This run uses the ASAP7 PDK with modified .lib files. The gates' delay, capacitance and power values were changed, so the results differ from those of the original ASAP7. The other PDK files (.lef, .gds, wire RC) are unchanged.

File: config.mk
export PLATFORM = asap7
export DESIGN_NAME = contador_sched_flat
export DESIGN_NICKNAME = d
export VERILOG_FILES = /design/src/rtl/contador_pkg.sv /design/src/rtl/contador_sched_if.sv /design/src/rtl/contador_sched_nxt.sv /design/src/rtl/contador_sched.sv /design/src/flat_wrapper.sv
export SDC_FILE = /design/constraint.sdc
export NUM_CORES = 1
export LEC_CHECK = 0
export ABC_AREA = 1
export BUFFER_PORTS_ARGS = -buffer_cell BUFx2_ASAP7_75t_R
export CORE_AREA = 1.2 1.2 6.9 8.2
export CORNER = TC
export CTS_BUF_LIST = BUFx8_ASAP7_75t_R
export DETAILED_ROUTE_END_ITERATION = 8
export DIE_AREA = 0 0 8.1 9.4
export HOLD_SLACK_MARGIN = 6.0
export PLACE_DENSITY = 0.68
export SLEW_MARGIN = 20
export SYNTH_ARGS = -nofsm -noshare
export SYNTH_HDL_FRONTEND = slang
export SYNTH_SLANG_ARGS = --single-unit
export TC_NLDM_LIB_FILES = /design/modified/asap7sc7p5t_AO_RVT_TT_nldm_211120.lib /design/modified/asap7sc7p5t_INVBUF_RVT_TT_nldm_220122.lib /design/modified/asap7sc7p5t_OA_RVT_TT_nldm_211120.lib /design/modified/asap7sc7p5t_SIMPLE_RVT_TT_nldm_211120.lib /design/modified/asap7sc7p5t_SEQ_RVT_TT_nldm_220123.lib
export TNS_END_PERCENT = 1
File: constraint.sdc
# times in ps, capacitances in fF
create_clock -name CLK -period 741 [get_ports CLK]
set_input_delay 148.2 -clock CLK [delete_from_list [all_inputs] [get_ports CLK]]
set_output_delay 148.2 -clock CLK [all_outputs]
set_load 1 [all_outputs]
File: src/rtl/contador_pkg.sv
// contador_pkg: definitions shared by the readout scheduler, the counter bank
// (contadores) and their benches.
//   - NumCntDefault / DataWDefault / IdxWDefault: default bank geometry.
//   - TimeoutDefault: default wait limit for the optional scheduler timeout.
//   - sched_state_e: 3-bit scheduler FSM encoding.
package contador_pkg;

  localparam int unsigned NumCntDefault  = 5;
  localparam int unsigned DataWDefault   = 5;
  localparam int unsigned IdxWDefault    = 3;
  localparam int unsigned TimeoutDefault = 8;

  typedef enum logic [2:0] {
    StIdle      = 3'd0,
    StWaitIdle  = 3'd1,
    StIssue     = 3'd2,
    StWaitValid = 3'd3,
    StDone      = 3'd4
  } sched_state_e;

endpackage

File: src/rtl/contador_sched_if.sv
// contador_sched_if: read bus between the scheduler, the counter bank and the
// result consumer.
//   cnt_req/cnt_idx   scheduler -> bank read strobe and index
//   cnt_data/cnt_valid bank -> scheduler returned value
//   rd_valid/rd_idx/rd_data/rd_err  scheduler -> consumer tagged result
// Modports: master = scheduler side, slave = bank/consumer side.
interface contador_sched_if
  import contador_pkg::*;
#(
  parameter int unsigned DATA_W = DataWDefault,
  parameter int unsigned IDX_W  = IdxWDefault
) ();

  logic              cnt_req;
  logic [IDX_W-1:0]  cnt_idx;
  logic [DATA_W-1:0] cnt_data;
  logic              cnt_valid;
  logic              rd_valid;
  logic [IDX_W-1:0]  rd_idx;
  logic [DATA_W-1:0] rd_data;
  logic              rd_err;

  modport master (
    output cnt_req, cnt_idx, rd_valid, rd_idx, rd_data, rd_err,
    input  cnt_data, cnt_valid
  );

  modport slave (
    input  cnt_req, cnt_idx, rd_valid, rd_idx, rd_data, rd_err,
    output cnt_data, cnt_valid
  );

endinterface

File: src/rtl/contador_sched_nxt.sv
// contador_sched_nxt: combinational next-set-bit finder.
//   mask       candidate counter bits
//   cur        current index; only bits strictly above it qualify
//   from_start ignore cur and return the lowest set bit
//   nxt_idx    selected index (0 when nothing found)
//   found      a qualifying bit exists
module contador_sched_nxt
  import contador_pkg::*;
#(
  parameter int unsigned NUM_CNT = NumCntDefault,
  parameter int unsigned IDX_W   = IdxWDefault
) (
  input  logic [NUM_CNT-1:0] mask,
  input  logic [IDX_W-1:0]   cur,
  input  logic               from_start,
  output logic [IDX_W-1:0]   nxt_idx,
  output logic               found
);

  // Scan downwards so the last hit written is the lowest qualifying index.
  always_comb begin
    nxt_idx = '0;
    found   = 1'b0;
    for (int i = NUM_CNT - 1; i >= 0; i--) begin
      if (mask[i] && (from_start || (IDX_W'(i) > cur))) begin
        nxt_idx = IDX_W'(i);
        found   = 1'b1;
      end
    end
  end

endmodule

File: src/rtl/contador_sched.sv
// contador_sched: readout scheduler for the pop-counter bank. A start pulse
// latches en_mask, waits for fifo_idle, then reads every enabled counter in
// ascending order through the bank's single read port and re-emits each value
// as a one-cycle tagged record.
//   CLK, reset    clock and synchronous active-high reset
//   start         sweep request (ignored unless idle)
//   en_mask       counters to read, sampled with start
//   fifo_idle     FIFO subsystem quiescent
//   bus           contador_sched_if.master: cnt_* to the bank, rd_* results
//   busy, done    sweep in progress / one-cycle end-of-sweep pulse
// Build option: CONTADOR_SCHED_TIMEOUT_EN adds a TIMEOUT-cycle limit on the
// bank response; an expired wait yields rd_valid with rd_err=1, rd_data=0.
module contador_sched
  import contador_pkg::*;
#(
  parameter int unsigned NUM_CNT = NumCntDefault,
  parameter int unsigned DATA_W  = DataWDefault,
  parameter int unsigned IDX_W   = IdxWDefault,
  parameter int unsigned TIMEOUT = TimeoutDefault
) (
  input  logic                CLK,
  input  logic                reset,
  input  logic                start,
  input  logic [NUM_CNT-1:0]  en_mask,
  input  logic                fifo_idle,
  contador_sched_if.master    bus,
  output logic                busy,
  output logic                done
);

  sched_state_e       state_q, state_d;
  logic [NUM_CNT-1:0] mask_q, mask_d;
  logic [IDX_W-1:0]   cur_q, cur_d;
  logic [IDX_W-1:0]   rd_idx_q, rd_idx_d;
  logic [DATA_W-1:0]  rd_data_q, rd_data_d;
  logic               rd_valid_q, rd_valid_d;
  logic               cnt_req_q, busy_q, done_q;
  logic [NUM_CNT-1:0] srch_mask;
  logic               from_start, found, timeout;
  logic [IDX_W-1:0]   nxt_idx;

  // In idle the finder looks at the incoming mask for the lowest bit; otherwise
  // it walks the latched mask above the current index.
  assign from_start = (state_q == StIdle);
  assign srch_mask  = from_start ? en_mask : mask_q;

  contador_sched_nxt #(
    .NUM_CNT (NUM_CNT),
    .IDX_W   (IDX_W)
  ) u_nxt (
    .mask       (srch_mask),
    .cur        (cur_q),
    .from_start (from_start),
    .nxt_idx    (nxt_idx),
    .found      (found)
  );

  always_comb begin
    state_d    = state_q;
    mask_d     = mask_q;
    cur_d      = cur_q;
    rd_valid_d = 1'b0;
    rd_idx_d   = rd_idx_q;
    rd_data_d  = rd_data_q;
    case (state_q)
      StIdle: begin
        if (start) begin
          mask_d = en_mask;
          if (!found) begin
            state_d = StDone;
          end else begin
            cur_d   = nxt_idx;
            state_d = fifo_idle ? StIssue : StWaitIdle;
          end
        end
      end
      StWaitIdle: if (fifo_idle) state_d = StIssue;
      StIssue:    state_d = StWaitValid;
      StWaitValid: begin
        if (bus.cnt_valid || timeout) begin
          rd_valid_d = 1'b1;
          rd_idx_d   = cur_q;
          rd_data_d  = bus.cnt_valid ? bus.cnt_data : '0;
          // Masked indices are skipped in the same cycle the result lands.
          if (found) begin
            cur_d   = nxt_idx;
            state_d = StIssue;
          end else begin
            state_d = StDone;
          end
        end
      end
      StDone:  state_d = StIdle;
      default: state_d = StIdle;
    endcase
  end

  // Strobes are registered from the next state so they line up with it.
  always_ff @(posedge CLK) begin
    if (reset) begin
      state_q    <= StIdle;
      mask_q     <= '0;
      cur_q      <= '0;
      rd_valid_q <= 1'b0;
      rd_idx_q   <= '0;
      rd_data_q  <= '0;
      cnt_req_q  <= 1'b0;
      busy_q     <= 1'b0;
      done_q     <= 1'b0;
    end else begin
      state_q    <= state_d;
      mask_q     <= mask_d;
      cur_q      <= cur_d;
      rd_valid_q <= rd_valid_d;
      rd_idx_q   <= rd_idx_d;
      rd_data_q  <= rd_data_d;
      cnt_req_q  <= (state_d == StIssue);
      busy_q     <= (state_d != StIdle);
      done_q     <= (state_d == StDone);
    end
  end

`ifdef CONTADOR_SCHED_TIMEOUT_EN
  localparam int unsigned WaitW = $clog2(TIMEOUT + 1);

  logic [WaitW-1:0] wait_q, wait_d;
  logic             rd_err_q;

  // wait_q is 0 during ISSUE and counts cycles since then, so a silent bank
  // produces its error record TIMEOUT cycles after the read strobe.
  always_comb begin
    wait_d = wait_q;
    if (state_d == StIssue) begin
      wait_d = '0;
    end else if ((state_q == StIssue) || (state_q == StWaitValid)) begin
      wait_d = wait_q + WaitW'(1);
    end
  end

  // A real response in the expiry cycle wins over the timeout.
  assign timeout = (state_q == StWaitValid) && !bus.cnt_valid &&
                   ((wait_q + WaitW'(1)) == WaitW'(TIMEOUT));

  always_ff @(posedge CLK) begin
    if (reset) begin
      wait_q   <= '0;
      rd_err_q <= 1'b0;
    end else begin
      wait_q   <= wait_d;
      rd_err_q <= timeout;
    end
  end

  assign bus.rd_err = rd_err_q;
`else
  assign timeout    = 1'b0;
  assign bus.rd_err = 1'b0;
`endif

  assign bus.cnt_req  = cnt_req_q;
  assign bus.cnt_idx  = cur_q;
  assign bus.rd_valid = rd_valid_q;
  assign bus.rd_idx   = rd_idx_q;
  assign bus.rd_data  = rd_data_q;
  assign busy         = busy_q;
  assign done         = done_q;

endmodule

File: src/flat_wrapper.sv
// flat-port wrapper written by rule: the top's interface ports become plain ports
module contador_sched_flat import contador_pkg::*;
#(
  parameter int unsigned NUM_CNT = NumCntDefault,
  parameter int unsigned DATA_W  = DataWDefault,
  parameter int unsigned IDX_W   = IdxWDefault,
  parameter int unsigned TIMEOUT = TimeoutDefault
)
  (CLK, reset, start, en_mask, fifo_idle, busy, done, bus_cnt_req, bus_cnt_idx, bus_rd_valid, bus_rd_idx, bus_rd_data, bus_rd_err, bus_cnt_data, bus_cnt_valid);
  contador_sched_if #(.DATA_W(DATA_W), .IDX_W(IDX_W)) bus_i ();
  input  logic CLK;
  input  logic reset;
  input  logic start;
  input  logic [NUM_CNT-1:0] en_mask;
  input  logic fifo_idle;
  output logic busy;
  output logic done;
  output wire logic [$bits(bus_i.cnt_req)-1:0] bus_cnt_req;
  output wire logic [$bits(bus_i.cnt_idx)-1:0] bus_cnt_idx;
  output wire logic [$bits(bus_i.rd_valid)-1:0] bus_rd_valid;
  output wire logic [$bits(bus_i.rd_idx)-1:0] bus_rd_idx;
  output wire logic [$bits(bus_i.rd_data)-1:0] bus_rd_data;
  output wire logic [$bits(bus_i.rd_err)-1:0] bus_rd_err;
  input wire logic [$bits(bus_i.cnt_data)-1:0] bus_cnt_data;
  input wire logic [$bits(bus_i.cnt_valid)-1:0] bus_cnt_valid;
  assign bus_cnt_req = bus_i.cnt_req;
  assign bus_cnt_idx = bus_i.cnt_idx;
  assign bus_rd_valid = bus_i.rd_valid;
  assign bus_rd_idx = bus_i.rd_idx;
  assign bus_rd_data = bus_i.rd_data;
  assign bus_rd_err = bus_i.rd_err;
  assign bus_i.cnt_data = bus_cnt_data;
  assign bus_i.cnt_valid = bus_cnt_valid;
  contador_sched #(.NUM_CNT(NUM_CNT), .DATA_W(DATA_W), .IDX_W(IDX_W), .TIMEOUT(TIMEOUT)) u_core (.CLK(CLK), .reset(reset), .start(start), .en_mask(en_mask), .fifo_idle(fifo_idle), .bus(bus_i), .busy(busy), .done(done));
endmodule
File: asap7_excerpts/config.mk
# From asap7/config.mk (excerpt)
# A value set with ?= is a default, which the design's own settings replace.
export DONT_USE_CELLS          = *x1p*_ASAP7* *xp*_ASAP7*
export DONT_USE_CELLS          += SDF* ICG*
export IO_PLACER_H             ?= M4
export IO_PLACER_V             ?= M5
export MIN_ROUTING_LAYER       ?= M2
export MIN_CLK_ROUTING_LAYER   ?= M4
export MAX_ROUTING_LAYER       ?= M7
File: asap7_excerpts/tech.lef
# From asap7/lef/asap7_tech_1x_201209.lef (excerpt)
LAYER M2
  TYPE ROUTING ;
  DIRECTION HORIZONTAL ;
  WIDTH 0.018 ;
  PITCH 0.045 0.036 ;
END M2
LAYER M3
  TYPE ROUTING ;
  DIRECTION VERTICAL ;
  PITCH 0.036 ;
  WIDTH 0.018 ;
END M3
LAYER M4
  TYPE ROUTING ;
  DIRECTION HORIZONTAL ;
  PITCH 0.048 ;
  WIDTH 0.024 ;
END M4
LAYER M5
  TYPE ROUTING ;
  DIRECTION VERTICAL ;
  PITCH 0.048 ;
  WIDTH 0.024 ;
END M5
LAYER M6
  TYPE ROUTING ;
  DIRECTION HORIZONTAL ;
  PITCH 0.064 ;
  WIDTH 0.032 ;
END M6
LAYER M7
  TYPE ROUTING ;
  DIRECTION VERTICAL ;
  PITCH 0.064 ;
  WIDTH 0.032 ;
  TYPE ROUTING ;
  DIRECTION VERTICAL ;
END M7
# From asap7/lef/asap7sc7p5t_28_R_1x_220121a.lef (excerpt)
SITE asap7sc7p5t
  CLASS CORE ;
  SIZE 0.054 BY 0.270 ;
END asap7sc7p5t
File: asap7_excerpts/setRC.tcl
# From asap7/setRC.tcl (excerpt)
# Resistance in kohm and capacitance in fF, per um of wire. Final timing uses extracted values instead.
set_layer_rc -layer M2 -resistance 4.62311E-02 -capacitance 1.84542E-01
set_layer_rc -layer M3 -resistance 3.63251E-02 -capacitance 1.53955E-01
set_layer_rc -layer M4 -resistance 2.03083E-02 -capacitance 1.89434E-01
set_layer_rc -layer M5 -resistance 1.93005E-02 -capacitance 1.71593E-01
set_layer_rc -layer M6 -resistance 1.18619E-02 -capacitance 1.76146E-01
set_layer_rc -layer M7 -resistance 1.25311E-02 -capacitance 1.47030E-01
set_wire_rc -signal -resistance 3.23151E-02 -capacitance 1.73323E-01
set_wire_rc -clock -resistance 5.13971E-02 -capacitance 1.44549E-01
File: asap7_excerpts/modified/cells.lib
/* modified .lib (not the original values) */
/* Excerpt of the modified library that the flow read. It holds, for a selection of cell families,
   the type with the most total area after synthesis. Some cells of the worst setup path after
   layout are included. Some of that path's arcs have their delay table, with only the index points
   near the path's slews and loads. The other tables are samples, cut to their first index points.
   Units and nominal conditions, the same in each file, are given once. Everything else is left out.
   */
/* /design/modified/asap7sc7p5t_AO_RVT_TT_nldm_211120.lib (modified) */
library (asap7sc7p5t_AO_RVT_TT_nldm_211120) {
  delay_model : table_lookup;
  capacitive_load_unit (1,ff);
  leakage_power_unit : "1pW";
  time_unit : "1ps";
  voltage_unit : "1V";
  nom_voltage : 0.7;
  lu_table_template (delay_template_7x7_x1) {
    variable_1 : input_net_transition;
    variable_2 : total_output_net_capacitance;
  }
  cell (AO21x1_ASAP7_75t_R) {
    area : 0.08748;
    leakage_power () {
      value : 67.9465;
    }
    pin (Y) {
      direction : output;
      function : "(A1 * A2) + (B)";
      timing () {
        related_pin : "A1";
        timing_sense : positive_unate;
        timing_type : combinational;
        cell_rise (delay_template_7x7_x1) {
          index_1 ("5, 10");
          index_2 ("0.72, 1.44");
          values ( \
            "13.2945, 15.9039", \
            "14.1779, 16.786" \
          );
        }
      }
    }
    pin (A1) {
      direction : input;
      capacitance : 0.500422;
      rise_capacitance : 0.500422;
      fall_capacitance : 0.492731;
    }
    pin (A2) {
      direction : input;
      capacitance : 0.513018;
      rise_capacitance : 0.513018;
      fall_capacitance : 0.512649;
    }
    pin (B) {
      direction : input;
      capacitance : 0.513663;
      rise_capacitance : 0.508059;
      fall_capacitance : 0.513663;
    }
  }
}
/* /design/modified/asap7sc7p5t_INVBUF_RVT_TT_nldm_220122.lib (modified) */
library (asap7sc7p5t_INVBUF_RVT_TT_nldm_211120) {
  lu_table_template (delay_template_7x7_x1) {
    variable_1 : input_net_transition;
    variable_2 : total_output_net_capacitance;
  }
  cell (BUFx2_ASAP7_75t_R) {
    area : 0.0729;
    leakage_power () {
      value : 66.8487;
    }
    pin (Y) {
      direction : output;
      function : "A";
      timing () {
        related_pin : "A";
        timing_sense : positive_unate;
        timing_type : combinational;
        cell_fall (delay_template_7x7_x1) {
          index_1 ("10, 20, 40");
          index_2 ("1.44, 2.88");
          values ( \
            "17.3327, 19.9732", \
            "20.4975, 23.0644", \
            "26.0333, 28.7426" \
          );
        }
      }
    }
    pin (A) {
      direction : input;
      capacitance : 0.443452;
      rise_capacitance : 0.443452;
      fall_capacitance : 0.443411;
    }
  }
  cell (INVx1_ASAP7_75t_R) {
    area : 0.04374;
    leakage_power () {
      value : 32.7416;
    }
    pin (Y) {
      direction : output;
      function : "!A";
    }
    pin (A) {
      direction : input;
      capacitance : 0.526939;
      rise_capacitance : 0.526939;
      fall_capacitance : 0.5267;
    }
  }
  cell (INVx4_ASAP7_75t_R) {
    area : 0.08748;
    pin (Y) {
      direction : output;
      function : "!A";
      timing () {
        related_pin : "A";
        timing_sense : negative_unate;
        timing_type : combinational;
        cell_fall (delay_template_7x7_x1) {
          index_1 ("80, 160, 320");
          index_2 ("2.88, 5.76, 11.52");
          values ( \
            "15.0302, 20.972, 29.7975", \
            "19.402, 27.5338, 39.6817", \
            "24.461, 35.6625, 52.5312" \
          );
        }
      }
    }
    pin (A) {
      direction : input;
      capacitance : 1.98598;
      rise_capacitance : 1.98568;
      fall_capacitance : 1.98598;
    }
  }
}
/* /design/modified/asap7sc7p5t_OA_RVT_TT_nldm_211120.lib (modified) */
library (asap7sc7p5t_OA_RVT_TT_nldm_211120) {
  lu_table_template (delay_template_7x7_x1) {
    variable_1 : input_net_transition;
    variable_2 : total_output_net_capacitance;
  }
  power_lut_template (power_template_7x7_x1) {
    variable_1 : input_transition_time;
    variable_2 : total_output_net_capacitance;
  }
  cell (OA21x2_ASAP7_75t_R) {
    area : 0.10206;
    leakage_power () {
      value : 156.483;
    }
    pin (Y) {
      direction : output;
      function : "(A1 * B) + (A2 * B)";
      timing () {
        related_pin : "A1";
        timing_sense : positive_unate;
        timing_type : combinational;
        cell_rise (delay_template_7x7_x1) {
          index_1 ("5, 10");
          index_2 ("1.44, 2.88");
          values ( \
            "15.1451, 17.7931", \
            "16.2372, 18.8834" \
          );
        }
      }
      internal_power () {
        related_pin : "B";
        when : "(!A1 * A2)";
        rise_power (power_template_7x7_x1) {
          index_1 ("5, 10");
          index_2 ("1.44, 2.88");
          values ( \
            "0.144171, 0.151138", \
            "0.141097, 0.147854" \
          );
        }
      }
    }
    pin (A1) {
      direction : input;
      capacitance : 0.52695;
      rise_capacitance : 0.519788;
      fall_capacitance : 0.52695;
    }
    pin (A2) {
      direction : input;
      capacitance : 0.555646;
      rise_capacitance : 0.554728;
      fall_capacitance : 0.555646;
    }
    pin (B) {
      direction : input;
      capacitance : 0.544021;
      rise_capacitance : 0.544021;
      fall_capacitance : 0.536855;
    }
  }
}
/* /design/modified/asap7sc7p5t_SIMPLE_RVT_TT_nldm_211120.lib (modified) */
library (asap7sc7p5t_SIMPLE_RVT_TT_nldm_211120) {
  lu_table_template (delay_template_7x7_x1) {
    variable_1 : input_net_transition;
    variable_2 : total_output_net_capacitance;
  }
  power_lut_template (power_template_7x7_x1) {
    variable_1 : input_transition_time;
    variable_2 : total_output_net_capacitance;
  }
  cell (AND2x2_ASAP7_75t_R) {
    area : 0.08748;
    leakage_power () {
      value : 109.344;
    }
    pin (Y) {
      direction : output;
      function : "(A * B)";
      timing () {
        related_pin : "A";
        timing_sense : positive_unate;
        timing_type : combinational;
        cell_rise (delay_template_7x7_x1) {
          index_1 ("5, 10, 20");
          index_2 ("1.44, 2.88, 5.76");
          values ( \
            "18.6405, 22.0778, 28.0498", \
            "19.8025, 23.2294, 29.2244", \
            "22.017, 25.4381, 31.4177" \
          );
        }
      }
    }
    pin (A) {
      direction : input;
      capacitance : 0.391494;
      rise_capacitance : 0.391494;
      fall_capacitance : 0.380783;
    }
    pin (B) {
      direction : input;
      capacitance : 0.426321;
      rise_capacitance : 0.42608;
      fall_capacitance : 0.426321;
    }
  }
  cell (NAND2x1_ASAP7_75t_R) {
    area : 0.08748;
    leakage_power () {
      value : 83.0243;
    }
    pin (Y) {
      direction : output;
      function : "(!A) + (!B)";
      timing () {
        related_pin : "A";
        timing_sense : negative_unate;
        timing_type : combinational;
        cell_rise (delay_template_7x7_x1) {
          index_1 ("5, 10, 20");
          index_2 ("0.72, 1.44");
          values ( \
            "9.85825, 12.6742", \
            "11.4879, 14.3963", \
            "14.9632, 17.8168" \
          );
        }
      }
    }
    pin (A) {
      direction : input;
      capacitance : 0.970379;
      rise_capacitance : 0.970379;
      fall_capacitance : 0.934892;
    }
    pin (B) {
      direction : input;
      capacitance : 0.970524;
      rise_capacitance : 0.969066;
      fall_capacitance : 0.970524;
    }
  }
  cell (NOR2x1_ASAP7_75t_R) {
    area : 0.08748;
    leakage_power () {
      value : 59.9058;
    }
    pin (Y) {
      direction : output;
      function : "(!A * !B)";
      timing () {
        related_pin : "A";
        timing_sense : negative_unate;
        timing_type : combinational;
        cell_rise (delay_template_7x7_x1) {
          index_1 ("5, 10, 20");
          index_2 ("0.72, 1.44, 2.88");
          values ( \
            "7.50189, 9.76969, 14.2373", \
            "8.71725, 11.003, 15.4938", \
            "10.6469, 13.1903, 17.7052" \
          );
        }
      }
      internal_power () {
        related_pin : "B";
        rise_power (power_template_7x7_x1) {
          index_1 ("5, 10");
          index_2 ("0.72, 1.44, 2.88");
          values ( \
            "0.275978, 0.281387, 0.285273", \
            "0.267228, 0.275551, 0.27786" \
          );
        }
      }
    }
    pin (A) {
      direction : input;
      capacitance : 0.821115;
      rise_capacitance : 0.790269;
      fall_capacitance : 0.821115;
    }
    pin (B) {
      direction : input;
      capacitance : 0.834088;
      rise_capacitance : 0.834088;
      fall_capacitance : 0.832062;
    }
  }
  cell (TIELOx1_ASAP7_75t_R) {
    area : 0.04374;
    leakage_power () {
      value : 0.92713;
    }
    pin (L) {
      direction : output;
      function : "0";
    }
  }
}
/* /design/modified/asap7sc7p5t_SEQ_RVT_TT_nldm_220123.lib (modified) */
library (asap7sc7p5t_SEQ_RVT_TT_nldm_220123) {
  lu_table_template (delay_template_7x7) {
    variable_1 : input_net_transition;
    variable_2 : total_output_net_capacitance;
  }
  power_lut_template (passive_power_template_7x1) {
    variable_1 : input_transition_time;
  }
  cell (DFFHQNx1_ASAP7_75t_R) {
    area : 0.2916;
    leakage_power () {
      value : 140.14;
    }
    pin (QN) {
      direction : output;
      function : "IQN";
      timing () {
        related_pin : "CLK";
        timing_sense : non_unate;
        timing_type : rising_edge;
        cell_rise (delay_template_7x7) {
          index_1 ("10, 20");
          index_2 ("2.88, 5.76, 11.52, 23.04");
          values ( \
            "76.7848, 93.417, 122.96, 180.02", \
            "80.8582, 97.4919, 127.035, 184.1" \
          );
        }
      }
    }
    pin (CLK) {
      direction : input;
      capacitance : 0.379789;
      rise_capacitance : 0.379574;
      fall_capacitance : 0.379789;
      internal_power () {
        when : "(!D * !QN)";
        fall_power (passive_power_template_7x1) {
          index_1 ("5, 10, 20");
          values ( \
            "0.797633, 0.792863, 0.784663" \
          );
        }
      }
    }
    pin (D) {
      direction : input;
      capacitance : 0.447058;
      rise_capacitance : 0.447058;
      fall_capacitance : 0.444565;
    }
    ff (IQN,IQNN) {
      clocked_on : "CLK";
      next_state : "!D";
    }
  }
}
The following results are with the modified .lib, not the original.
* Word level (Yosys, flattened, before mapping) *
Cells that the tools add are included.

cells by class
  shift-type cells = 0
  multiplexer cells = 23
  $mul = 0
  reductions and logical operators = 16
  divide/modulo/power cells = 0
  $lt $le $gt $ge = 4
  add/subtract/negate cells = 0
  bitwise logic cells = 1
  eq/ne operators = 7

operators by type and width
  cell                                                                             number
  3-bit two-way mux                                                                13
  3-bit case mux with 4 select lines                                               1
  3-bit by 2-bit equality test with 1-bit output (second input constant)           3
  2-bit by 3-bit greater-than comparator with 1-bit output (first input constant)  2
  1-bit two-way mux                                                                6
  3-bit case mux with 2 select lines                                               1
  1-bit logical AND                                                                5
  5-bit two-way mux                                                                1
  1-bit logical OR                                                                 4
  2-bit != test (second input constant)                                            2
  2-bit AND reduction                                                              2
  3-bit by 1-bit equality test with 1-bit output (second input constant)           1
  3-bit equality test (second input constant)                                      1
  1-bit by 3-bit greater-than comparator with 1-bit output (first input constant)  1
  3-bit greater-than comparator (first input constant)                             1
  3-bit zero test                                                                  1
  3-bit AND reduction                                                              1
  3-bit nonzero test                                                               1
  2-bit two-way mux                                                                1
  2-bit nonzero test                                                               1
  2-bit OR reduction                                                               1
  1-bit inverter                                                                   1

word-level totals
  RAM bits = 0
  flip-flop bits (word level) = 23
  memory bits (read-only) = 0
  input port bits = 15
  memories = 0
  bits in latches = 0
  output and inout port bits = 16
  word-level logic and storage cells = 60

* Logic depth before layout (Yosys ltp) *
  depth after elaboration = 12
  gate-level depth with buffers = 12
  gate-level depth less buffers = 11

* By module *
Synthesis repeated with hierarchy kept, for this count alone.

unflattened totals
  cell total of the unflattened synthesis = 150
  area total of the unflattened synthesis = 18.750 um^2

modules (own cells, without submodules)
  module              area each (um^2)  sequential area each (um^2)  times used  cells each
  contador_sched      16.184            6.415                        1           125
  contador_sched_nxt  2.566             0.000                        1           25

* Worst setup path before layout *
Ideal clock, no wire load.

  kind = input port to flip-flop
  from = in en_mask[0]
  to = reg u_core.cur_q[0], in the netlist u_core.bus.cnt_idx[0]
  arrival = 264.1 ps
  setup slack = 458.0 ps
  stages = 9
  library setup time = 19.0 ps
  cells stage by stage = AND4x1 > INVx1 > OAI21x1 > NOR2x2 > INVx2 > NOR2x1 > NOR2x1 > OA21x2 > AND2x2

between the ends
  longest elaborated chain between the ends = 6

ends and longest elaborated chain
  element                                                 RTL line                                    text
  from (decl)                                             flat_wrapper.sv:14                          input logic [NUM_CNT-1:0] en_mask;
  5-bit two-way mux (*)                                   contador_sched.sv:45                        assign srch_mask = from_start ? en_mask : mask_q;
  1-bit logical AND (*)                                   contador_sched_nxt.sv:25                    if (mask[i] && (from_start || (IDX_W'(i) > cur))) begin
  3-bit two-way mux or 1-bit two-way mux (tied branches)  contador_sched_nxt.sv:25
  3-bit two-way mux (*)                                   contador_sched.sv:69, contador_sched.sv:85
  3-bit two-way mux (on tied branches)                    contador_sched.sv:80, contador_sched.sv:67
  3-bit case mux with 2 select lines (*)                  contador_sched.sv:65                        case (state_q)
  to (signal assigned)                                    contador_sched.sv:113                       cur_q <= cur_d;
  to (decl)                                               contador_sched.sv:33                        logic [IDX_W-1:0] cur_q, cur_d;

Every way passes the cells marked *; elsewhere a longest branch is shown, timed or not. The select of a mux whose other input is x is not followed.
A chain may end at the register's enable or synchronous reset.

* Cells and area after synthesis, for the excerpt's cell types *
instances and area
  cell type         number  area of all instances (um^2)
  DFFHQNx1          21      6.124
  NOR2x1            24      2.100
  OA21x2            20      2.041
  INVx1             22      0.962
  AO21x1            6       0.525
  NAND2x1           6       0.525
  BUFx2             5       0.364
  AND2x2            4       0.350
  INVx4             1       0.087
  TIELOx1           1       0.044
  other types (13)  31      3.616
  total             141     16.738

* Cell delays on the worst setup path of the routed design *
Extracted parasitics: loads include the wires, and delays are computed at the effective capacitance, not at the whole load.

start of the path
  kind = flip-flop to output port
  clock arrival at the launching flip-flop = 36.9 ps

arcs
  cell type  pins     transitions  wire delay to the input (ps)  input transition (ps)  load capacitance (fF)  arc delay (ps)  arrival at the output (ps)
  DFFHQNx1   CLK->QN  rise->rise   0.0                           12.1                   7.64                   103.3           140.2
  INVx4      A->Y     rise->fall   1.2                           99.4                   2.23                   14.6            155.9
  BUFx2      A->Y     fall->fall   0.1                           18.3                   1.21                   19.5            175.6

at the end point
  arrival = 175.7 ps
  required time = 592.8 ps
  setup slack = 417.1 ps

The following results are with the modified .lib, not the original.
==> results.cfg <==
[run_status]
status = finished, final reports clean

[clocking]
postCtsSetupRepairBufs = 0
holdBufCountCts = 0
cts_buffers = 3
clk_latency_ps = 37
clk_pin_slew_ps = 12
cts_tree = done
cts_resized = 0
cts-root-buf = BUFx8
h-tree-depth = 1
clkSinkCount = 21
clock_path_buffers = 2

[drt]
detail-route-antenna-nets = 0
wl_per_cell_um = 1.27
first_iter_violations = 1
dr.pass1.iters = 2
wl_um = 275
drc_errors = 0
vias_per_cell = 5.13
vias = 1114

[setup_path]
crit_arrival_ps = 176
cp_max_fo = 4
max_stage_delay_ps = 103
critPathKind = register to output pin
slowest_stage = DFFHQNx1
start_kind = register
worst-path-buf-inv = 2
crit_chain = INVx4 -> BUFx2
crit_family = flip-flops
cp_data_required_time_ps = 593
endpoint_kind = output pin

[floorplan]
coreArea_um2 = 37.9
dieArea_um2 = 76.1
rows = 25
dieWidth_um = 8.10
boundaryPins = 31
die_h_um = 9.40
start_util_pct = 44.2

[synthesis]
syn_inst = 141
synth.yosys.seq_area_share_pct = 36.6
synth_seq_cells = 21
ys_warn_count = 1
synthDistinctLibCells = 23
netlist_area_um2 = 16.7
postSynthNetCount = 156
syn_avg_cell_area_um2 = 0.119

[sta]
setup-violations-final = 0
max_freq_mhz = 3090
min_period_ps = 324
period_share_pct = 43.7
hold_viol_final = 0
skew_ps = 1.30
slew_headroom_pct = 68.9
rsz0062_at_grt = no
tightest_slew_ps = 99.4
fin_setup_tns_ps = 0
drv_slew = 0

[place]
dpl_cell_area_um2 = 19.7
gp_congestion = 0.452
io_buffer_count = 29
place_hpwl_um = 235

[cells_and_area]
nets = 183
stdcell_area_um2 = 20.2
drive_gt1_share_pct = 43.7
nFillCells = 200
area_delta_synth_final_pct = 20.8
final_util_pct = 53.3
diodes = 0

[global_route]
overflow = 0
grt_first_pass_wirelength_um = 474
grt_max_degree = 17
grt_pass1_vias = 1109
grtUsageTotal_pct = 4.81

[pwr]
ir_drop_v = 0.00285
leakagePower_nw = 11.9
p_per_area_nw_per_um2 = 5920
fin_total_pwr_uw = 120

[min_path]
holdCritPathClass = register to register

[run]
max-cap-violations = 0
power by group:
group,internal [mW],switching (mW),total (mW)
combinational,0.0170,0.0180,0.0350
clock,0.0179,0.00905,0.0269
sequential,0.0549,0.00298,0.0579
layout make-up:
cell class	instances	area (µm²)	share of cell area, %
timing repair buffer	29	2.11	10.5
multi-input combinational	82	8.43	41.7
tap	50	1.46	7.21
tie	1	0.0437	0.216
sequential	21	6.12	30.3
clock buffer	3	0.525	2.60
clock inverter	1	0.0437	0.216
inverter	30	1.49	7.35
worst paths after layout:
path,end,slack (ps),cells past startpoint,from
worst max-delay path,done,417,2,u_core.state_q[2]$_SDFF_PP0_
worst min-delay path,u_core.mask_q[4]$_SDFFE_PP0P_,62,1,u_core.mask_q[4]$_SDFFE_PP0P_
worst min register to register,u_core.mask_q[4]$_SDFFE_PP0P_,62,1,u_core.mask_q[4]$_SDFFE_PP0P_
worst max register to register,u_core.state_q[1]$_SDFF_PP0_,467,9,u_core.state_q[2]$_SDFF_PP0_
kinds of logic after synthesis:
group / count (synthesis) / synth area share [%]
simple gates: 44 / 26.5
buf+inv: 37 / 12.8
flops: 21 / 36.6
other cells: 1 / 0.261
compound gates: 38 / 23.9
metrics by stage:
step           setup slack, ps  hold slack (ps)  instances
2_1_floorplan              458             59.1        141
3_3_place_gp               419             60.1        213
3_5_place_dp               419             62.2        213
4_1_cts                    417             62.3        217
5_1_grt                    413             66.3        217
6_report                   417             61.8        217
sequential cells by signal, indices dropped and copies added, names as in the netlist:
name,flops
u_core.bus.rd_data,5
u_core.mask_q,4
u_core.bus.cnt_idx,3
u_core.bus.rd_idx,3
u_core.state_q,3
u_core.bus.cnt_req,1
u_core.bus.rd_valid,1
u_core.busy,1
cell usage after synthesis:
cell type  instances  share of area, %
AND2x2             4               2.1
AND3x1             2               1.0
AND4x1             1              0.61
AO21x1             6               3.1
AOI21x1            4               2.8
BUFx2              5               2.2
BUFx6f             2               1.7
DFFHQNx1          21                37
INVx1             22               5.7
INVx2              5               1.7
INVx3              2              0.87
INVx4              1              0.52
NAND2x1            6               3.1
NAND2x2            1              0.87
NAND3x2            1               1.7
NOR2x1            24                13
NOR2x2             4               3.5
NOR3x1             1              0.96
OA211x2            3               2.1
OA21x2            20                12
OAI21x1            4               2.8
OAI22x1            1              0.87
TIELOx1            1              0.26
routing by layer:
| layer | vias up | routed length, µm | share of wire (%) | track usage [%] |
|---|---|---|---|---|
| M7 | - | 0 | 0 | 0 |
| M6 | 0 | 0 | 0 | 0 |
| M5 | 0 | 12 | 4.4 | 2.30 |
| M4 | 15 | 27 | 9.8 | 1.96 |
| M3 | 58 | 129 | 47 | 9.24 |
| M2 | 559 | 106 | 39 | 10.0 |
| M1 | 482 | - | - | - |
placed cells by master (no fill, tap or decap), types with 2 or more instances in the layout:
cell type | Yosys | final
AND3x1 | 2 | 2
NOR2x2 | 4 | 4
INVx2 | 5 | 5
OAI21x1 | 4 | 4
BUFx2 | 5 | 29
NOR2x1 | 24 | 24
OA21x2 | 20 | 20
DFFHQNx1 | 21 | 21
AO21x1 | 6 | 6
NAND2x1 | 6 | 6
OA211x2 | 3 | 3
AOI21x1 | 4 | 4
AND2x2 | 4 | 4
INVx3 | 2 | 2
BUFx8 | 0 | 3
INVx1 | 22 | 23
No activity file was read; power rests on OpenSTA's default activity.
